### config.mk
export PLATFORM = asap7
export DESIGN_NAME = rom_loader
export DESIGN_NICKNAME = d
export VERILOG_FILES = /design/src/rtl/rom_loader.sv
export SDC_FILE = /design/constraint.sdc
export NUM_CORES = 1
export LEC_CHECK = 0
export ABC_CLOCK_PERIOD_IN_PS = 300
export BUFFER_PORTS_ARGS = -buffer_cell BUFx2_ASAP7_75t_R
export CAP_MARGIN = 20
export CORE_ASPECT_RATIO = 2
export CORE_MARGIN = 1
export CORE_UTILIZATION = 50
export CORNER = BC
export DETAILED_ROUTE_END_ITERATION = 10
export PLACE_DENSITY = 0.73
export SYNTH_ARGS = -nofsm -noshare
export SYNTH_HDL_FRONTEND = slang
export SYNTH_SLANG_ARGS = --single-unit
export TNS_END_PERCENT = 50
### constraint.sdc
# times in ps, capacitances in fF
create_clock -name raw_clk -period 300 [get_ports raw_clk]
set_clock_uncertainty 20 [all_clocks]
set_input_delay 60 -clock raw_clk [delete_from_list [all_inputs] [get_ports raw_clk]]
set_output_delay 60 -clock raw_clk [all_outputs]
set_load 1 [all_outputs]
### src/rtl/rom_loader.sv
`default_nettype none
// ============================================================================
// Module      : rom_loader
// Description : Boot-time sequencer that drives an SPI byte engine to copy
//               cartridge ROM from SPI flash into program RAM. It issues a
//               flash READ (0x03 + 24-bit address), then streams LOAD_BYTES
//               bytes and writes each one to RAM. busy doubles as the CPU
//               halt request. load_count reports completed 256-byte pages.
// Optional    : ROM_LOADER_CHECKSUM_EN -- when defined, checksum is the 8-bit
//               modular sum of the bytes written during the current load.
//               When undefined, checksum is tied to 8'h00 and no adder is built.
// Ports       : raw_clk, reset (async, active-high)
//               start            - one-cycle pulse, starts a load when idle
//               busy/done/error  - status (done, error sticky until start)
//               spi_start, spi_data_tx, spi_data_rx, spi_busy,
//               spi_cs, spi_divisor - SPI engine / flash interface
//               mem_address, mem_data, mem_write_enable - RAM write port
//               load_count       - completed pages, saturating at 255
//               checksum         - see Optional above
// Revision    : 1.0 - initial release
// ============================================================================
module rom_loader #(
  parameter int          ADDR_WIDTH = 12,
  parameter int          LOAD_BYTES = 4096,
  parameter logic [23:0] FLASH_BASE = 24'h0,
  parameter logic [2:0]  SPI_DIV    = 3'd1,
  parameter int          TIMEOUT    = 1023
) (
  input  logic                  raw_clk,
  input  logic                  reset,
  input  logic                  start,
  output logic                  busy,
  output logic                  done,
  output logic                  error,
  output logic                  spi_start,
  output logic [7:0]            spi_data_tx,
  input  logic [7:0]            spi_data_rx,
  input  logic                  spi_busy,
  output logic                  spi_cs,
  output logic [2:0]            spi_divisor,
  output logic [ADDR_WIDTH-1:0] mem_address,
  output logic [7:0]            mem_data,
  output logic                  mem_write_enable,
  output logic [7:0]            load_count,
  output logic [7:0]            checksum
);

  // Byte counter needs at least 9 bits so bits [7:0] always exist for page detection.
  localparam int c_cnt_raw = $clog2(LOAD_BYTES + 1);
  localparam int c_cnt_w   = (c_cnt_raw > 9) ? c_cnt_raw : 9;
  // Timer is shared by the CS setup hold (needs to reach 2) and the spi_busy timeout.
  localparam int c_tmr_raw = $clog2(TIMEOUT + 1);
  localparam int c_tmr_w   = (c_tmr_raw > 2) ? c_tmr_raw : 2;

  localparam logic [c_cnt_w-1:0]    c_load_bytes   = c_cnt_w'(LOAD_BYTES);
  localparam logic [c_cnt_w-1:0]    c_cnt_one      = c_cnt_w'(1);
  localparam logic [c_tmr_w-1:0]    c_tmr_one      = c_tmr_w'(1);
  localparam logic [c_tmr_w-1:0]    c_tmr_cs_hold  = c_tmr_w'(2);
  localparam logic [c_tmr_w-1:0]    c_tmr_last     = c_tmr_w'(TIMEOUT - 1);
  localparam logic [ADDR_WIDTH-1:0] c_addr_one     = ADDR_WIDTH'(1);

  typedef enum logic [3:0] {
    S_IDLE    = 4'd0,
    S_CS_LOW  = 4'd1,
    S_CMD     = 4'd2,
    S_A2      = 4'd3,
    S_A1      = 4'd4,
    S_A0      = 4'd5,
    S_READ    = 4'd6,
    S_WRITE   = 4'd7,
    S_CS_HIGH = 4'd8,
    S_FAULT   = 4'd9
  } state_t;

  state_t                  state_q, state_d;
  logic                    phase_q, phase_d;   // 0: requesting spi_start, 1: waiting for spi_busy to fall
  logic [c_tmr_w-1:0]      tmr_q, tmr_d;
  logic [c_cnt_w-1:0]      cnt_q, cnt_d;
  logic                    busy_q, busy_d;
  logic                    done_q, done_d;
  logic                    error_q, error_d;
  logic                    spi_start_q, spi_start_d;
  logic [7:0]              spi_tx_q, spi_tx_d;
  logic                    spi_cs_q, spi_cs_d;
  logic [2:0]              spi_div_q, spi_div_d;
  logic [ADDR_WIDTH-1:0]   addr_q, addr_d;
  logic [7:0]              mem_data_q, mem_data_d;
  logic                    mem_we_q, mem_we_d;
  logic [7:0]              load_count_q, load_count_d;

  logic                    start_accept;
  logic                    rx_capture;
  logic [c_cnt_w-1:0]      cnt_next;

  assign start_accept = (state_q == S_IDLE) && start;
  // The received byte is valid in the cycle spi_busy is seen low after the READ transfer.
  assign rx_capture   = (state_q == S_READ) && phase_q && !spi_busy;
  assign cnt_next     = cnt_q + c_cnt_one;

  always_ff @(posedge raw_clk or posedge reset) begin
    if (reset) begin
      state_q      <= S_IDLE;
      phase_q      <= 1'b0;
      tmr_q        <= '0;
      cnt_q        <= '0;
      busy_q       <= 1'b0;
      done_q       <= 1'b0;
      error_q      <= 1'b0;
      spi_start_q  <= 1'b0;
      spi_tx_q     <= 8'h00;
      spi_cs_q     <= 1'b1;
      spi_div_q    <= 3'd0;
      addr_q       <= '0;
      mem_data_q   <= 8'h00;
      mem_we_q     <= 1'b0;
      load_count_q <= 8'h00;
    end else begin
      state_q      <= state_d;
      phase_q      <= phase_d;
      tmr_q        <= tmr_d;
      cnt_q        <= cnt_d;
      busy_q       <= busy_d;
      done_q       <= done_d;
      error_q      <= error_d;
      spi_start_q  <= spi_start_d;
      spi_tx_q     <= spi_tx_d;
      spi_cs_q     <= spi_cs_d;
      spi_div_q    <= spi_div_d;
      addr_q       <= addr_d;
      mem_data_q   <= mem_data_d;
      mem_we_q     <= mem_we_d;
      load_count_q <= load_count_d;
    end
  end

  always_comb begin
    state_d      = state_q;
    phase_d      = phase_q;
    tmr_d        = tmr_q;
    cnt_d        = cnt_q;
    busy_d       = busy_q;
    done_d       = done_q;
    error_d      = error_q;
    spi_start_d  = spi_start_q;
    spi_tx_d     = spi_tx_q;
    spi_cs_d     = spi_cs_q;
    spi_div_d    = spi_div_q;
    addr_d       = addr_q;
    mem_data_d   = mem_data_q;
    mem_we_d     = 1'b0;
    load_count_d = load_count_q;

    case (state_q)
      S_IDLE: begin
        if (start) begin
          state_d      = S_CS_LOW;
          busy_d       = 1'b1;
          done_d       = 1'b0;
          error_d      = 1'b0;
          cnt_d        = '0;
          addr_d       = '0;
          load_count_d = 8'h00;
          tmr_d        = '0;
        end
      end

      S_CS_LOW: begin
        spi_cs_d  = 1'b0;
        spi_div_d = SPI_DIV;
        // Two full cycles of chip select low before the command byte is requested.
        if (tmr_q == c_tmr_cs_hold) begin
          state_d     = S_CMD;
          spi_tx_d    = 8'h03;
          spi_start_d = 1'b1;
          phase_d     = 1'b0;
          tmr_d       = '0;
        end else begin
          tmr_d = tmr_q + c_tmr_one;
        end
      end

      S_CMD, S_A2, S_A1, S_A0, S_READ: begin
        if (!phase_q) begin
          if (spi_busy) begin
            spi_start_d = 1'b0;
            phase_d     = 1'b1;
          end else if (tmr_q == c_tmr_last) begin
            state_d = S_FAULT;
          end else begin
            tmr_d = tmr_q + c_tmr_one;
          end
        end else if (!spi_busy) begin
          phase_d = 1'b0;
          tmr_d   = '0;
          case (state_q)
            S_CMD: begin
              state_d     = S_A2;
              spi_tx_d    = FLASH_BASE[23:16];
              spi_start_d = 1'b1;
            end
            S_A2: begin
              state_d     = S_A1;
              spi_tx_d    = FLASH_BASE[15:8];
              spi_start_d = 1'b1;
            end
            S_A1: begin
              state_d     = S_A0;
              spi_tx_d    = FLASH_BASE[7:0];
              spi_start_d = 1'b1;
            end
            S_A0: begin
              state_d     = S_READ;
              spi_tx_d    = 8'h00;
              spi_start_d = 1'b1;
            end
            default: begin
              state_d    = S_WRITE;
              mem_data_d = spi_data_rx;
              mem_we_d   = 1'b1;
            end
          endcase
        end
      end

      S_WRITE: begin
        // mem_write_enable is high during this cycle with the current address.
        addr_d = addr_q + c_addr_one;
        cnt_d  = cnt_next;
        if ((cnt_next[7:0] == 8'h00) && (load_count_q != 8'hFF)) begin
          load_count_d = load_count_q + 8'd1;
        end
        if (cnt_next == c_load_bytes) begin
          state_d = S_CS_HIGH;
        end else begin
          state_d     = S_READ;
          spi_tx_d    = 8'h00;
          spi_start_d = 1'b1;
          phase_d     = 1'b0;
          tmr_d       = '0;
        end
      end

      S_CS_HIGH: begin
        spi_cs_d  = 1'b1;
        spi_div_d = 3'd0;
        busy_d    = 1'b0;
        done_d    = 1'b1;
        state_d   = S_IDLE;
      end

      S_FAULT: begin
        spi_cs_d    = 1'b1;
        spi_start_d = 1'b0;
        spi_div_d   = 3'd0;
        busy_d      = 1'b0;
        error_d     = 1'b1;
        state_d     = S_IDLE;
      end

      default: begin
        state_d = S_IDLE;
      end
    endcase
  end

`ifdef ROM_LOADER_CHECKSUM_EN
  logic [7:0] checksum_q, checksum_d;

  always_comb begin
    checksum_d = checksum_q;
    if (start_accept) begin
      checksum_d = 8'h00;
    end else if (rx_capture) begin
      checksum_d = checksum_q + spi_data_rx;
    end
  end

  always_ff @(posedge raw_clk or posedge reset) begin
    if (reset) begin
      checksum_q <= 8'h00;
    end else begin
      checksum_q <= checksum_d;
    end
  end

  assign checksum = checksum_q;
`else
  assign checksum = 8'h00;
`endif

  assign busy             = busy_q;
  assign done             = done_q;
  assign error            = error_q;
  assign spi_start        = spi_start_q;
  assign spi_data_tx      = spi_tx_q;
  assign spi_cs           = spi_cs_q;
  assign spi_divisor      = spi_div_q;
  assign mem_address      = addr_q;
  assign mem_data         = mem_data_q;
  assign mem_write_enable = mem_we_q;
  assign load_count       = load_count_q;

endmodule
`default_nettype wire

### asap7_excerpts/config.mk
# Some lines of asap7/config.mk
# The design's config.mk overrides what is set with ?=.
export DONT_USE_CELLS          = *x1p*_ASAP7* *xp*_ASAP7*
export DONT_USE_CELLS          += SDF* ICG*
export IO_PLACER_H             ?= M4
export IO_PLACER_V             ?= M5
export MIN_ROUTING_LAYER       ?= M2
export MIN_CLK_ROUTING_LAYER   ?= M4
export MAX_ROUTING_LAYER       ?= M7
### asap7_excerpts/tech.lef
# Some lines of asap7/lef/asap7_tech_1x_201209.lef
LAYER M1
  TYPE ROUTING ;
  DIRECTION VERTICAL ;
  PITCH 0.036 ;
  WIDTH 0.018 ;
END M1
LAYER M2
  TYPE ROUTING ;
  DIRECTION HORIZONTAL ;
  WIDTH 0.018 ;
  PITCH 0.045 0.036 ;
END M2
LAYER M3
  TYPE ROUTING ;
  DIRECTION VERTICAL ;
  PITCH 0.036 ;
  WIDTH 0.018 ;
END M3
LAYER M4
  TYPE ROUTING ;
  DIRECTION HORIZONTAL ;
  PITCH 0.048 ;
  WIDTH 0.024 ;
END M4
LAYER M5
  TYPE ROUTING ;
  DIRECTION VERTICAL ;
  PITCH 0.048 ;
  WIDTH 0.024 ;
END M5
LAYER M6
  TYPE ROUTING ;
  DIRECTION HORIZONTAL ;
  PITCH 0.064 ;
  WIDTH 0.032 ;
END M6
LAYER M7
  TYPE ROUTING ;
  DIRECTION VERTICAL ;
  PITCH 0.064 ;
  WIDTH 0.032 ;
  TYPE ROUTING ;
  DIRECTION VERTICAL ;
END M7
# Some lines of asap7/lef/asap7sc7p5t_28_R_1x_220121a.lef
SITE asap7sc7p5t
  CLASS CORE ;
  SIZE 0.054 BY 0.270 ;
END asap7sc7p5t
### asap7_excerpts/setRC.tcl
# Some lines of asap7/setRC.tcl
# kohm/um and fF/um, for estimates until the routed wires are extracted.
set_layer_rc -layer M2 -resistance 4.62311E-02 -capacitance 1.84542E-01
set_layer_rc -layer M3 -resistance 3.63251E-02 -capacitance 1.53955E-01
set_layer_rc -layer M4 -resistance 2.03083E-02 -capacitance 1.89434E-01
set_layer_rc -layer M5 -resistance 1.93005E-02 -capacitance 1.71593E-01
set_layer_rc -layer M6 -resistance 1.18619E-02 -capacitance 1.76146E-01
set_layer_rc -layer M7 -resistance 1.25311E-02 -capacitance 1.47030E-01
set_wire_rc -signal -resistance 3.23151E-02 -capacitance 1.73323E-01
set_wire_rc -clock -resistance 5.13971E-02 -capacitance 1.44549E-01
### asap7_excerpts/cells.lib
/* Parts of the Liberty data used for synthesis and timing (excerpt, values as in the source).
   Cells: for some kinds of gate, the type with the most total area after synthesis of run 1. It
   also covers part of the worst setup path after layout of run 1. Delay tables are given for some
   arcs of that path, cut to the rows and columns near its slews and loads. Where several tables fit
   an arc's edges, the slowest sets its delay; tables that set no delay on this path are left out.
   Further tables are examples, with their first few index points only. Units and nominal
   conditions, the same in each file, are given once. Everything else is left out. */
/* asap7/lib/NLDM/asap7sc7p5t_AO_RVT_FF_nldm_211120.lib.gz */
library (asap7sc7p5t_AO_RVT_FF_nldm_211120) {
  delay_model : table_lookup;
  capacitive_load_unit (1,ff);
  leakage_power_unit : "1pW";
  time_unit : "1ps";
  voltage_unit : "1V";
  input_threshold_pct_fall : 50;
  input_threshold_pct_rise : 50;
  nom_temperature : 0;
  nom_voltage : 0.77;
  output_threshold_pct_fall : 50;
  output_threshold_pct_rise : 50;
  slew_lower_threshold_pct_fall : 10;
  slew_lower_threshold_pct_rise : 10;
  slew_upper_threshold_pct_fall : 90;
  slew_upper_threshold_pct_rise : 90;
  operating_conditions (PVT_0P77V_0C) {
    process : 1;
    temperature : 0;
    voltage : 0.77;
  }
  lu_table_template (delay_template_7x7_x1) {
    variable_1 : input_net_transition;
    variable_2 : total_output_net_capacitance;
  }
  power_lut_template (power_template_7x7_x1) {
    variable_1 : input_transition_time;
    variable_2 : total_output_net_capacitance;
  }
  cell (AO21x1_ASAP7_75t_R) {
    area : 0.08748;
    leakage_power () {
      value : 82.0151;
    }
    pin (Y) {
      direction : output;
      function : "(A1 * A2) + (B)";
      max_capacitance : 46.08;
      timing () {
        related_pin : "B";
        timing_sense : positive_unate;
        timing_type : combinational;
        when : "(!A1 * A2)";
        cell_fall (delay_template_7x7_x1) {
          index_1 ("20, 40, 80");
          index_2 ("0.72, 1.44");
          values ( \
            "18.1893, 20.3957", \
            "21.4145, 23.7052", \
            "26.231, 28.6314" \
          );
        }
      }
      internal_power () {
        related_pin : "B";
        when : "(!A1 * !A2)";
        rise_power (power_template_7x7_x1) {
          index_1 ("5, 10, 20");
          index_2 ("0.72, 1.44, 2.88");
          values ( \
            "0.124563, 0.130423, 0.135505", \
            "0.118582, 0.123404, 0.128664", \
            "0.11508, 0.119451, 0.125006" \
          );
        }
      }
    }
    pin (A1) {
      direction : input;
      capacitance : 0.620008;
    }
    pin (A2) {
      direction : input;
      capacitance : 0.634173;
    }
    pin (B) {
      direction : input;
      capacitance : 0.634463;
    }
  }
}
/* asap7/lib/NLDM/asap7sc7p5t_INVBUF_RVT_FF_nldm_220122.lib.gz */
library (asap7sc7p5t_INVBUF_RVT_FF_nldm_211120) {
  lu_table_template (delay_template_7x7_x1) {
    variable_1 : input_net_transition;
    variable_2 : total_output_net_capacitance;
  }
  cell (BUFx3_ASAP7_75t_R) {
    area : 0.08748;
    pin (Y) {
      direction : output;
      function : "A";
      max_capacitance : 92.16;
      timing () {
        related_pin : "A";
        timing_sense : positive_unate;
        timing_type : combinational;
        cell_rise (delay_template_7x7_x1) {
          index_1 ("40, 80");
          index_2 ("2.88, 5.76, 11.52");
          values ( \
            "21.1285, 24.0605, 29.4169", \
            "25.8579, 28.8689, 34.2457" \
          );
        }
      }
    }
    pin (A) {
      direction : input;
      capacitance : 0.693513;
    }
  }
  cell (INVx1_ASAP7_75t_R) {
    area : 0.04374;
    leakage_power () {
      value : 32.6162;
    }
    pin (Y) {
      direction : output;
      function : "!A";
      max_capacitance : 46.08;
      timing () {
        related_pin : "A";
        timing_sense : negative_unate;
        timing_type : combinational;
        cell_fall (delay_template_7x7_x1) {
          index_1 ("20, 40");
          index_2 ("2.88, 5.76");
          values ( \
            "14.3589, 21.2492", \
            "18.6943, 27.2499" \
          );
        }
      }
    }
    pin (A) {
      direction : input;
      capacitance : 0.683716;
    }
  }
}
/* asap7/lib/NLDM/asap7sc7p5t_OA_RVT_FF_nldm_211120.lib.gz */
library (asap7sc7p5t_OA_RVT_FF_nldm_211120) {
  cell (OA21x2_ASAP7_75t_R) {
    area : 0.10206;
    leakage_power () {
      value : 118.393;
    }
    pin (Y) {
      direction : output;
      function : "(A1 * B) + (A2 * B)";
      max_capacitance : 92.16;
    }
    pin (A1) {
      direction : input;
      capacitance : 0.618357;
    }
    pin (A2) {
      direction : input;
      capacitance : 0.64849;
    }
    pin (B) {
      direction : input;
      capacitance : 0.636321;
    }
  }
}
/* asap7/lib/NLDM/asap7sc7p5t_SIMPLE_RVT_FF_nldm_211120.lib.gz */
library (asap7sc7p5t_SIMPLE_RVT_FF_nldm_250407) {
  lu_table_template (delay_template_7x7) {
    variable_1 : input_net_transition;
    variable_2 : total_output_net_capacitance;
  }
  cell (NAND2x1_ASAP7_75t_R) {
    area : 0.08748;
    pin (Y) {
      direction : output;
      function : "(!A) + (!B)";
      max_capacitance : 46.08;
      timing () {
        related_pin : "B";
        timing_sense : negative_unate;
        timing_type : combinational;
        cell_rise (delay_template_7x7) {
          index_1 ("10, 20, 40");
          index_2 ("0.72, 1.44, 2.88");
          values ( \
            "7.80387, 9.91639, 13.8902", \
            "10.0462, 12.84, 17.2648", \
            "13.3297, 16.99, 22.7989" \
          );
        }
      }
    }
    pin (A) {
      direction : input;
      capacitance : 1.07898;
    }
    pin (B) {
      direction : input;
      capacitance : 1.08055;
    }
  }
  cell (OR5x1_ASAP7_75t_R) {
    area : 0.11664;
    pin (Y) {
      direction : output;
      function : "(A) + (B) + (C) + (D) + (E)";
      max_capacitance : 46.08;
      timing () {
        related_pin : "D";
        timing_sense : positive_unate;
        timing_type : combinational;
        cell_fall (delay_template_7x7) {
          index_1 ("20, 40");
          index_2 ("0.72, 1.44, 2.88");
          values ( \
            "33.6021, 36.7786, 41.9195", \
            "36.3921, 39.5975, 44.7668" \
          );
        }
      }
    }
    pin (A) {
      direction : input;
      capacitance : 0.56734;
    }
    pin (B) {
      direction : input;
      capacitance : 0.522478;
    }
    pin (C) {
      direction : input;
      capacitance : 0.520474;
    }
    pin (D) {
      direction : input;
      capacitance : 0.52088;
    }
    pin (E) {
      direction : input;
      capacitance : 0.561649;
    }
  }
}
/* asap7/lib/NLDM/asap7sc7p5t_SEQ_RVT_FF_nldm_220123.lib */
library (asap7sc7p5t_SEQ_RVT_FF_nldm_220123) {
  power_lut_template (passive_power_template_7x1) {
    variable_1 : input_transition_time;
  }
  cell (DFFASRHQNx1_ASAP7_75t_R) {
    area : 0.37908;
    leakage_power () {
      value : 190.671;
    }
    pin (QN) {
      direction : output;
      function : "IQN";
      max_capacitance : 46.08;
    }
    pin (CLK) {
      direction : input;
      capacitance : 0.503152;
      internal_power () {
        when : "(!D * !RESETN * !SETN * !QN)";
        rise_power (passive_power_template_7x1) {
          index_1 ("5, 10, 20");
          values ( \
            "0.3345, 0.32966, 0.324972" \
          );
        }
      }
    }
    pin (D) {
      direction : input;
      capacitance : 0.623429;
    }
    pin (RESETN) {
      direction : input;
      capacitance : 0.802909;
    }
    pin (SETN) {
      direction : input;
      capacitance : 1.16446;
    }
    ff (IQN,IQNN) {
      clear : "!SETN";
      clocked_on : "CLK";
      next_state : "!D";
      preset : "!RESETN";
    }
  }
}
# Yosys cells after proc, flatten, opt, wreduce, memory -nomap -nowiden
# Index checks and enable logic that the tools add are counted.
# Widths: inputs -> output; s select.
# word_totals
input_bits	12
elab_cells	123
out_inout_bits	53
reg_bits	73
# op_classes
n_mux	52
eq_ne	25
addsub	4
bitwise	2
reduce_logical	25
# ops
cell	n
$mux 10	7
$mux 8	7
$pmux 10 s4	1
$mux 4	7
$pmux 13 s2	1
$pmux 12 s2	1
$pmux 8 s3	1
$eq 4x3->1 const B	4
$pmux 4 s4	1
$pmux 8 s2	1
$mux 1	15
$ne 3x3->1 const B	5
$ne 2x2->1 const B	7
$add 13x1->13 const B	1
$eq 13x13->1 const B	1
$mux 13	1
$add 12x1->12 const B	1
$mux 12	1
$pmux 3 s4	1
$reduce_and 6->1	2
$add 10x1->10 const B	1
$eq 10x10->1 const B	1
$eq 10x2->1 const B	1
$reduce_bool 2->1	5
22 further kinds	34

# Logic depth before layout (Yosys ltp)
# Gate-level depths: netlist of run 1.
# depth
depth_word	6
ltp_mapped	9
depth_no_buf	6

# Worst setup path before layout of run 1
# Ideal clock, no wire load.
# synth_path
kind	flip-flop to flip-flop
startpoint	reg cnt_q[0]
endpoint	reg tmr_q[6]
synth_period_minus_slack_ps	263.9
path_slack_ps	36.1
n_path_buf	1
path_stages_with_launch	8
setup_ps	14.9
t_required_ps	265.1
arrival_time_ps	229.0
cell_sequence	DFFASRHQNx1 -> OR4x1 -> OR5x1 -> BUFx6f -> OAI21x1 -> NOR3x1 -> AO21x1 -> NAND2x1
# synth_between
elab_chain_cells	4
# synth_lines
element	line	rtl
start: declaration	78	logic [c_cnt_w-1:0] cnt_q, cnt_d;
start signal: assignment	121	cnt_q <= cnt_d;
$add 13x1->13	98	assign cnt_next = cnt_q + c_cnt_one;
$eq 13x13->1	232	if (cnt_next == c_load_bytes) begin
$ne 2x2->1 (no source line)	--	
$reduce_and 5->1 (no source line)	--	
end signal: assignment	120	tmr_q <= tmr_d;
end: declaration	77	logic [c_tmr_w-1:0] tmr_q, tmr_d;
# Every way passes these cells.
# A chain may end at the register's enable or synchronous reset.

# Final worst setup path of run 1
# layout_path
startpoint	reg state_q[2]
endpoint	reg tmr_q[6]
# layout_between
elab_chain_cells	4
word_cells_on_any_way	16
cone_classes	eq/ne (11); mux (1); reduce/logical (4)
# layout_lines
element	line	rtl
start: declaration	75	state_t state_q, state_d;
start signal: assignment	118	state_q <= state_d;
$eq 4x3->1 / $eq 4x2->1 (equally long branches)	153	case (state_q)
$reduce_or 5->1	153	
$ne 3x3->1 (no source line), or another cell as far along	--	
$reduce_and 5->1 (no source line)	--	
# Several ways; a longest one is shown, not always the timed one.

# Use of the excerpt's cells after synthesis of run 1
# synth_cell_usage
cell	n	area_um2
DFFASRHQNx1	64	24.261
AO21x1	38	3.324
INVx1	72	3.149
OA21x2	25	2.552
NAND2x1	15	1.312
OR5x1	7	0.816
BUFx3	1	0.087
other types (23)	191	19.056
total	413	54.558

# Slew, load and delay along the final worst setup path of run 1
# Loads are pin plus wire capacitance. Wire resistance can move a delay away from a plain table lookup.
# layout_path_start
kind	flip-flop to flip-flop
launch_clock_arrival_ps	45.7
# layout_arcs
cell	pins	edge_in_out	input_wire_delay_ps	input_slew_ps	output_load_fF	arc_delay_ps
DFFASRHQNx1	CLK->QN	rise->rise	0.0	16.8	8.39	66.2
BUFx3	A->Y	rise->rise	0.7	61.0	7.70	28.1
INVx1	A->Y	rise->fall	0.7	20.3	3.67	16.2
AO21x1	B->Y	fall->fall	0.2	22.6	0.77	18.7
OA211x2	A2->Y	fall->fall	0.1	8.2	4.50	28.2
OR4x1	B->Y	fall->fall	0.6	19.8	5.01	39.8
OR5x1	D->Y	fall->fall	0.9	33.1	1.14	37.3
NAND2x1	B->Y	fall->rise	0.1	14.1	0.91	9.3
# layout_path_end
arrival_time_ps	292.8
t_required_ps	313.1
path_slack_ps	20.3

==> results of run 1 <==
## stage by stage
step                hold WS [ps]  instances  total power [mW]  setup slack [ps]  instance area [um2]
global placement            18.6        624              1.20              28.3                 62.6
global route                7.07        640              1.53              15.6                 64.5
detailed placement          18.6        624              1.21              26.0                 62.6
CTS                         8.25        640              1.48              23.4                 64.5
floorplan                   17.0        491              1.11              36.1                 58.0
finish                      4.93        640              1.48              20.3                 64.5
## final cells by class
| type | instances | area share [%] |
|---|---|---|
| Clock inverter | 3 | 0.384 |
| Tap cell | 108 | 4.88 |
| Clock buffer | 13 | 2.69 |
| Timing Repair Buffer | 60 | 7.05 |
| Inverter | 72 | 4.90 |
| Multi-Input combinational cell | 240 | 37.1 |
| Sequential cell | 64 | 37.6 |
| Tie cell | 80 | 5.42 |
## cell families (layout without fill, tap and decap cells)
kind of cell,after synthesis,count (layout)
AND/OR/NAND/NOR,134,134
buffers and inverters,107,148
AO/OA/AOI/OAI,103,103
flip-flops,64,64
XOR/XNOR,3,3
other,2,80
## registers in the layout (all words and copies together), names as in the netlist
| signal | flops |
|---|---|
| mem_data | 8 |
| spi_start | 1 |
| load_count | 8 |
| mem_address | 12 |
| cnt_q | 13 |
| spi_divisor | 1 |
| spi_data_tx | 1 |
| mem_write_enable | 1 |
| state_q | 4 |
| busy | 1 |
| tmr_q | 10 |
| phase_q | 1 |
| spi_cs | 1 |
| done | 1 |
| error | 1 |
## worst reg2reg max path: cells and delay by family (launching register included)
| kind | cells | stage delay [ps] |
|---|---|---|
| flip-flops | 1 | 66 |
| AND/OR/NAND/NOR | 3 | 88 |
| AO/OA/AOI/OAI | 2 | 47 |
| buffers and inverters | 2 | 46 |
## per-layer routing
layer  routed length, um  up-vias  GRT usage, %
M6                     0        0             0
M2                   333     2229          15.8
M5                    44        0          3.24
M3                   619      221          20.0
M4                    82       45          2.51
M1                     -     1516             -
M7                     0        -             0
## worst min path at each step
stage / start / to / slack (ps) / cells past startpoint
global placement: spi_cs$_DFFE_PP1P_ / spi_cs$_DFFE_PP1P_ / 19 / 1
global route: reset / mem_address[8]$_DFFE_PP0P_ / 7 / 2
finish: reset / mem_address[7]$_DFFE_PP0P_ / 5 / 2
detailed placement: spi_cs$_DFFE_PP1P_ / spi_cs$_DFFE_PP1P_ / 19 / 1
floorplan: spi_cs$_DFFE_PP1P_ / spi_cs$_DFFE_PP1P_ / 17 / 1
CTS: reset / mem_address[8]$_DFFE_PP0P_ / 8 / 2
## power breakdown
| group | switching [mW] | internal [mW] | total [mW] |
|---|---|---|---|
| Sequential | 0.0832 | 0.370 | 0.454 |
| Combinational | 0.382 | 0.368 | 0.750 |
| Clock | 0.122 | 0.151 | 0.273 |
| Total | 0.587 | 0.890 | 1.48 |
## layout by cell type (no fill, tap or decap), types with 2 or more instances in the layout
cell,instances
OA211x2,7
OA21x2,25
BUFx4,9
OR4x1,16
XNOR2x2,3
DFFASRHQNx1,64
NOR3x1,5
BUFx2,48
INVx4,2
AND4x1,7
AND3x1,21
OR5x1,7
TIEHIx1,64
AO32x1,4
BUFx8,2
AND2x2,10
INVx1,71
NAND2x1,15
NOR2x1,16
AO21x1,38
OR3x2,3
AOI21x1,6
BUFx3,12
OR2x2,19
TIELOx1,16
OAI21x1,16
BUFx12,2
OAI22x1,5
OR3x1,14
## synth_stat cells (all sizes together) (6+ instances only)
library cell / number / area, um2
OAI21: 16 / 1.87
BUF: 35 / 3.12
AO21: 38 / 3.32
OA21: 25 / 2.55
OA211: 7 / 0.816
AND2: 11 / 1.02
INV: 72 / 3.15
OR5: 7 / 0.816
AND3: 21 / 1.84
DFFASRHQN: 64 / 24.3
OR2: 19 / 1.66
NOR2: 16 / 1.40
AND4: 7 / 0.714
OR3: 17 / 1.53
OR4: 16 / 1.63
NAND2: 15 / 1.31
AOI21: 6 / 0.700
==> results by group, run 1 <==
Run status
  – Outcome: complete, no violations

Logic synthesis
  – Post-synth top flop: DFFASRHQNx1
  – Avg Cell Area, Syn: 0.132 um2
  – Count of cell types in the netlist: 30
  – Ys Warns: 1
  – Fraction of the mapped netlist area in simple logic gates: 23.3%
  – Compound-Gate Fraction of Synth Area: 19.7%
  – Flops & latches, synth: 64
  – Adder-Cell Fraction of Synth Area: 0%
  – Sequential area share after synthesis: 44.5%
  – Xor and xnor area share after synthesis: 0.882%
  – Largest family of logic cells by synthesized area: simple AND/OR/NAND/NOR gates
  – Instance count of the mapped netlist: 413
  – Ys async rst share: 100%
  – Syn Std Cell Area: 54.6 um2

Floorplan
  – Die height: 16.8 um
  – Die Area: 157 um2
  – Die W: 9.39 um
  – Initial cell density of the core: 51.0%
  – # IOs: 65
  – Cell Rows: 54
  – Core Footprint: 107 um2

Setup path
  – Worst reg2reg setup slack: 20 ps
  – Critical path class: register to register
  – Worst path max stage delay: 66 ps
  – Req. time, crit path: 313 ps
  – Reg2reg end: tmr_q[6]$_DFFE_PP0P_
  – Worst r2r path cells: 7
  – CP max-delay cell: DFFASRHQNx1
  – WP depth: 7
  – Delay-heaviest family, CP: simple AND/OR/NAND/NOR gates
  – Arr. time, crit path: 293 ps
  – CP Capture Type: register
  – Worst-path maximum fanout: 9
  – Buf/Inv on CP: 2
  – Crit start category: register
  – CP Cell Sequence: BUFx3 -> INVx1 -> AO21x1 -> OA211x2 -> OR4x1 -> OR5x1 -> NAND2x1
  – Reg2Reg Launch Point: state_q[2]$_DFFE_PP0P_
  – Crit. Startpoint: state_q[2]$_DFFE_PP0P_
  – Critical Path End: tmr_q[6]$_DFFE_PP0P_

Place
  – Placer Congestion: 0.545
  – Dpl hpwl: 846 um
  – PortBufs: 48

Power
  – Leak pwr: 30.8 nW
  – PD cells: 22900 mW/mm2
  – Maximum vdd ir drop: 6.05 mV

STA
  – Fin crit period: 280 ps
  – RSZ-0062 raised after global routing: no
  – Final Cycle Share: 93.2%
  – Setup TNS: 0 ps
  – Worst-margin pin slew: 97.6 ps
  – Pins Over Slew Limit: 0
  – Peak Freq: 3570 MHz
  – Final setup viols: 0
  – Fin. Hold Viols: 0
  – Slew Limit Headroom: 69.5%

Global routing
  – GRT overflow: 0
  – Largest net degree at the start of global routing: 28
  – Tot GR Track Use: 8.61%
  – Vias in the first global route: 3831
  – First-pass GRT wire length: 1760 um

Layout
  – Area Overhead vs Synth: 18.3%
  – # diodes: 0
  – Post-layout net count: 539
  – Multi-input gate area: 23.9 um2
  – Final core utilization: 60.3%
  – Sequential cell area: 24.3 um2
  – Share of cells above drive strength 1: 27.4%
  – Fillers: 625

Detailed routing
  – Vias/cell: 6.27
  – Residual DRC count: 0
  – DR pass1 iterations: 4
  – DR WL/cell: 1.69 um
  – Antenna viol nets, final: 0
  – Post-Route WL: 1080 um
  – Via Count: 4011
  – 1st-iter DRT viols: 61

CTS
  – H-tree lvl count: 3
  – Register clock-pin slew on the reported worst setup and hold paths: 17 ps
  – Total CTS buffers: 9
  – Clk sinks: 64
  – Post-CTS setup buffers: 0
  – Gates resized, CTS repair: 0
  – Number of hold buffers added after cts: 0
  – CTS max path bufs: 2
  – TritonCTS clock tree: built
  – Worst-skew pair later-pin latency: 46 ps
  – Clk root buf: BUFx4

Hold path
  – Min-Delay Path Class: input port to asynchronous set/reset pin

Flow run
  – MaxCap Viol Count: 0
Note: power is estimated with default switching activity, not from simulation.
==> run 2: changes to the inputs <==
CORE_UTILIZATION = 45   (was 50)
CTS_BUF_LIST = BUFx8_ASAP7_75t_R   (was not set)
PLACE_DENSITY = 0.67   (was 0.73)
==> run 2 against run 1 <==
Combinational power grew 2%. Final cell count rose by 1.3%. Critical path type unchanged. First-iteration DRC count decreased by 21%. Critical path depth unchanged. Non-clock buffer count increased by 2. Via count is 0.12% higher. Utilization down 5.4 points. Worst setup slack better by 0.54 ps.
==> results by group, run 2 (synthesis results as in run 1) <==
Detailed routing
  – Residual DRC count: 0 (unchanged)
  – DR WL/cell: 1.73 um (was 1.69 um)
  – Antenna viol nets, final: 0 (unchanged)
  – DR pass1 iterations: 3 (was 4)
  – Post-Route WL: 1120 um (was 1080 um)
  – Vias/cell: 6.20 (was 6.27)
  – 1st-iter DRT viols: 48 (was 61)
  – Via Count: 4016 (was 4011)

CTS
  – Clk root buf: BUFx8 (was BUFx4)
  – CTS max path bufs: 2 (unchanged)
  – Number of hold buffers added after cts: 0 (unchanged)
  – Total CTS buffers: 9 (unchanged)
  – Clk sinks: 64 (unchanged)
  – Worst-skew pair later-pin latency: 41 ps (was 46 ps)
  – H-tree lvl count: 3 (unchanged)
  – Post-CTS setup buffers: 0 (unchanged)
  – TritonCTS clock tree: built (unchanged)
  – Register clock-pin slew on the reported worst setup and hold paths: 13 ps (was 17 ps)
  – Gates resized, CTS repair: 0 (unchanged)

Layout
  – # diodes: 0 (unchanged)
  – Share of cells above drive strength 1: 27.7% (was 27.4%)
  – Fillers: 702 (was 625)
  – Post-layout net count: 541 (was 539)
  – Largest register FFs: 13 (unchanged)
  – Leading cell types in the layout, fill and taps excluded: INVx1, DFFASRHQNx1, TIEHIx1 (unchanged)
  – Cell area after layout: 65.2 um2 (was 64.5 um2)
  – Largest reg by FF count: cnt_q (unchanged)
  – Area Overhead vs Synth: 19.6% (was 18.3%)
  – Commonest non-fill, non-tap cell in the layout: INVx1 (unchanged)
  – Sequential cell area: 24.3 um2 (unchanged)
  – Multi-input gate area: 23.9 um2 (unchanged)

Setup path
  – CP Cell Sequence: BUFx3 -> NOR3x1 -> OR4x1 -> OA21x2 -> OR4x1 -> OR5x1 -> NAND2x1 (was BUFx3 -> INVx1 -> AO21x1 -> OA211x2 -> OR4x1 -> OR5x1 -> NAND2x1)
  – CP Capture Type: register (unchanged)
  – Delay-heaviest family, CP: simple AND/OR/NAND/NOR gates (unchanged)
  – Req. time, crit path: 308 ps (was 313 ps)
  – Most frequent CP cell: OR4x1
  – Crit start category: register (unchanged)
  – Arr. time, crit path: 287 ps (was 293 ps)
  – Buf/Inv on CP: 1 (was 2)
  – Worst-path maximum fanout: 9 (unchanged)
  – Worst path max stage delay: 64 ps (was 66 ps)
  – WP depth: 7 (unchanged)
  – CP max-delay cell: DFFASRHQNx1 (unchanged)
  – Critical path class: register to register (unchanged)
  – Worst r2r path cells: 7 (unchanged)

STA
  – Slew Limit Headroom: 80.1% (was 69.5%)
  – Pins Over Slew Limit: 0 (unchanged)
  – Setup TNS: 0 ps (unchanged)
  – Final Cycle Share: 93.1% (was 93.2%)
  – Fin crit period: 279 ps (was 280 ps)
  – RSZ-0062 raised after global routing: no (unchanged)
  – Peak Freq: 3580 MHz (was 3570 MHz)
  – Fin. Hold Viols: 0 (unchanged)
  – Final setup viols: 0 (unchanged)
  – Worst-margin pin slew: 63.6 ps (was 97.6 ps)

Flow run
  – MaxCap Viol Count: 0 (unchanged)

Floorplan
  – Die W: 9.79 um (was 9.39 um)
  – # IOs: 65 (unchanged)
  – Die height: 17.6 um (was 16.8 um)
  – Core Footprint: 119 um2 (was 107 um2)
  – Die Area: 172 um2 (was 157 um2)
  – Initial cell density of the core: 45.9% (was 51.0%)
  – Cell Rows: 57 (was 54)

Hold path
  – Min-Delay Path Class: input port to asynchronous set/reset pin (unchanged)

Power
  – PD cells: 23300 mW/mm2 (was 22900 mW/mm2)
  – Leak pwr: 31.5 nW (was 30.8 nW)
  – Maximum vdd ir drop: 5.04 mV (was 6.05 mV)

Run status
  – Outcome: complete, no violations (unchanged)

Place
  – PortBufs: 48 (unchanged)
  – Post-DP Area: 63.0 um2 (was 62.6 um2)
  – Placer Congestion: 0.522 (was 0.545)
  – Dpl hpwl: 888 um (was 846 um)

Global routing
  – Vias in the first global route: 3890 (was 3831)
  – Largest net degree at the start of global routing: 26 (was 28)
  – First-pass GRT wire length: 1800 um (was 1760 um)
  – Tot GR Track Use: 8.11% (was 8.61%)
  – GRT overflow: 0 (unchanged)
-- run 2: cell types whose count changed in the layout (fill, tap and decap cells not counted) --
cell / before / now
BUFx4: 9 / 0
BUFx8: 2 / 10
INVx5: 0 / 3
BUFx12: 2 / 0
BUFx3: 12 / 13
BUFx6f: 0 / 1
INVx2: 1 / 2
INVx4: 2 / 1
-- run 2: cell type report --
cell class	instances	share of cell area, %
clock buffer	10	2.68
clock inverter	6	0.804
inverter	72	4.85
multi-input combinational	240	36.7
sequential	64	37.2
tap	114	5.09
tie	80	5.36
timing repair buffer	62	7.33
-- run 2: power breakdown --
part	switching (mW)	internal, mW	leakage, nW
sequential	0.0836	0.372	6.84
clock	0.138	0.163	1.91
combinational	0.388	0.375	22.7
-- run 2: routing by layer --
metal,routed length (um),vias up,GRT usage [%]
M1,-,1520,-
M2,344,2222,13.8
M3,651,221,19.6
M4,68,53,2.06
M5,57,0,3.70
M6,0,0,0
M7,0,-,0
-- run 2: final timing paths --
path                                              endpoint  slack (ps)                    from
worst max-delay path                  tmr_q[6]$_DFFE_PP0P_          21  state_q[1]$_DFFE_PP0P_
worst min-delay path            mem_address[7]$_DFFE_PP0P_           9                   reset
worst max register to register        tmr_q[6]$_DFFE_PP0P_          21  state_q[1]$_DFFE_PP0P_
worst min register to register          spi_cs$_DFFE_PP1P_          19      spi_cs$_DFFE_PP1P_
max in group asynchronous       mem_address[0]$_DFFE_PP0P_         190                   reset
min in group raw_clk                    spi_cs$_DFFE_PP1P_          19      spi_cs$_DFFE_PP1P_
-- run 2: worst reg2reg max path, delay by kind of cell, from the launching register on --
family	cells	stage delay (ps)
AND/OR/NAND/NOR	5	140
flip-flops	1	64
buffers and inverters	1	25
AO/OA/AOI/OAI	1	18
-- run 2: through the flow --
step	instances	total power [mW]	worst slack (ps)	util, %	hold slack (ps)
3_5_place_dp	632	1.22	23.9	53.0	19.2
5_1_grt	648	1.57	15.7	54.9	9.50
4_1_cts	648	1.52	22.0	54.9	9.74
3_3_place_gp	632	1.21	25.1	53.0	18.6
6_report	648	1.52	20.8	54.9	9.42
2_1_floorplan	491	1.11	36.1	-	17.0
==> run 3: changes to the inputs <==
PLACE_DENSITY = not set   (was 0.67)
PLACE_DENSITY_LB_ADDON = 0.05   (was not set)
==> run 3 against run 2 <==
Flip-flop and latch count unchanged. First-iteration DRC count is 48% higher. Sequential power is 0.9% lower. Clock-buffer cell count is 1 lower. Final cell count stayed put.
==> results by group, run 3 (synthesis results as in run 1) <==
CTS
  – TritonCTS clock tree: built (unchanged)
  – Register clock-pin slew on the reported worst setup and hold paths: 12 ps (was 13 ps)
  – Post-CTS setup buffers: 0 (unchanged)
  – H-tree lvl count: 3 (unchanged)
  – Worst-skew pair later-pin latency: 41 ps (about the same)
  – Clk sinks: 64 (unchanged)
  – Clk root buf: BUFx8 (unchanged)
  – Total CTS buffers: 9 (unchanged)
  – Number of hold buffers added after cts: 0 (unchanged)
  – Gates resized, CTS repair: 0 (unchanged)
  – CTS max path bufs: 2 (unchanged)

Floorplan
  – Cell Rows: 57 (unchanged)
  – Die height: 17.6 um (unchanged)
  – Initial cell density of the core: 45.9% (unchanged)
  – Die Area: 172 um2 (unchanged)
  – Core Footprint: 119 um2 (unchanged)
  – # IOs: 65 (unchanged)
  – Die W: 9.79 um (unchanged)

Detailed routing
  – M3 WL: 647 um (was 651 um)
  – Antenna viol nets, final: 0 (unchanged)
  – M2 Wirelength: 360 um (was 344 um)
  – M4 WL: 51 um (was 68 um)
  – DR pass1 iterations: 3 (unchanged)
  – 1st-iter DRT viols: 71 (was 48)
  – DR WL/cell: 1.72 um (was 1.73 um)
  – Highest Signal Layer: M5 (unchanged)
  – Vias/cell: 6.14 (was 6.20)
  – Residual DRC count: 0 (unchanged)
  – Post-Route WL: 1110 um (was 1120 um)
  – Via Count: 3976 (was 4016)

Layout
  – Leading cell types in the layout, fill and taps excluded: INVx1, DFFASRHQNx1, TIEHIx1 (unchanged)
  – Post-layout net count: 541 (unchanged)
  – Commonest non-fill, non-tap cell in the layout: INVx1 (unchanged)
  – Area Overhead vs Synth: 19.3% (was 19.6%)
  – # diodes: 0 (unchanged)
  – Share of cells above drive strength 1: 27.7% (unchanged)
  – Largest reg by FF count: cnt_q (unchanged)
  – Largest register FFs: 13 (unchanged)
  – Fillers: 676 (was 702)

STA
  – Final setup viols: 0 (unchanged)
  – Pins Over Slew Limit: 0 (unchanged)
  – Hold WS: 12.1 ps (was 9.42 ps)
  – Worst-margin pin slew: 96.4 ps (was 63.6 ps)
  – Setup TNS: 0 ps (unchanged)
  – Slew Limit Headroom: 69.9% (was 80.1%)
  – Fin. Hold Viols: 0 (unchanged)
  – Fin crit period: 282 ps (was 279 ps)
  – Peak Freq: 3550 MHz (was 3580 MHz)
  – Final Cycle Share: 93.9% (was 93.1%)
  – Final setup margin: 18.2 ps (was 20.8 ps)
  – RSZ-0062 raised after global routing: no (unchanged)

Setup path
  – Critical path class: register to register (unchanged)
  – Worst r2r path cells: 7 (unchanged)
  – Arr. time, crit path: 288 ps (was 287 ps)
  – Worst-path maximum fanout: 9 (unchanged)
  – Req. time, crit path: 306 ps (was 308 ps)
  – Crit start category: register (unchanged)
  – CP Capture Type: register (unchanged)

Power
  – Maximum vdd ir drop: 5.17 mV (was 5.04 mV)
  – Leak pwr: 31.2 nW (was 31.5 nW)
  – Final Power: 1.50 mW (was 1.52 mW)
  – PD cells: 23000 mW/mm2 (was 23300 mW/mm2)

Run status
  – Outcome: complete, no violations (unchanged)

Global routing
  – First-pass GRT wire length: 1820 um (was 1800 um)
  – GRT overflow: 0 (unchanged)
  – Tot GR Track Use: 8.18% (was 8.11%)
  – Vias in the first global route: 3852 (was 3890)
  – Largest net degree at the start of global routing: 30 (was 26)

Place
  – Dpl hpwl: 865 um (was 888 um)
  – Placer Congestion: 0.532 (was 0.522)
  – PortBufs: 48 (unchanged)
  – Placement Setup Slack: 24.1 ps (was 23.9 ps)

Flow run
  – MaxCap Viol Count: 0 (unchanged)

Hold path
  – Min-Delay Path Class: input port to asynchronous set/reset pin (unchanged)
## run 3: where the power goes
part | total [mW] | switching (mW) | internal (mW)
clock | 0.284 | 0.136 | 0.148
sequential | 0.451 | 0.0792 | 0.372
combinational | 0.761 | 0.386 | 0.374
## run 3: layer usage
| layer | track usage, % | vias up |
|---|---|---|
| M6 | 0 | 0 |
| M7 | 0 | - |
| M1 | - | 1520 |
| M2 | 14.4 | 2199 |
| M3 | 19.9 | 194 |
| M4 | 2.03 | 63 |
| M5 | 3.00 | 0 |
## run 3: final timing paths
kind	from	end	slack (ps)
max	state_q[2]$_DFFE_PP0P_	tmr_q[6]$_DFFE_PP0P_	18
min	reset	mem_data[0]$_DFFE_PP0P_	12
max reg2reg	state_q[2]$_DFFE_PP0P_	tmr_q[6]$_DFFE_PP0P_	18
min reg2reg	spi_cs$_DFFE_PP1P_	spi_cs$_DFFE_PP1P_	19
max in group asynchronous	reset	load_count[3]$_DFFE_PP0P_	183
min in group raw_clk	spi_cs$_DFFE_PP1P_	spi_cs$_DFFE_PP1P_	19
## run 3: critical path, cell delays in order, from the launching register on
cell	delay, ps
DFFASRHQNx1	69
BUFx3	28
INVx1	15
AO21x1	18
OA211x2	28
OR4x1	41
OR5x1	38
NAND2x1	9
## run 3: per-stage QoR
stage	area [um2]	cells	utilization (%)
after global routing	65.1	648	54.8
after detailed placement	63.0	632	53.0
after global placement	63.0	632	53.0
after floorplan	58.0	491	-
final	65.1	648	54.8
after CTS	65.1	648	54.8
## run 3: cell type report
type	count	area, um2	area share [%]
multi-input cells	240	23.9	36.8
tie cells	80	3.50	5.37
flip-flops and latches	64	24.3	37.3
repair buffers	62	4.78	7.34
clock inverters	7	0.569	0.873
clock buffers	9	1.57	2.42
well taps	114	3.32	5.11
inverters	72	3.16	4.86
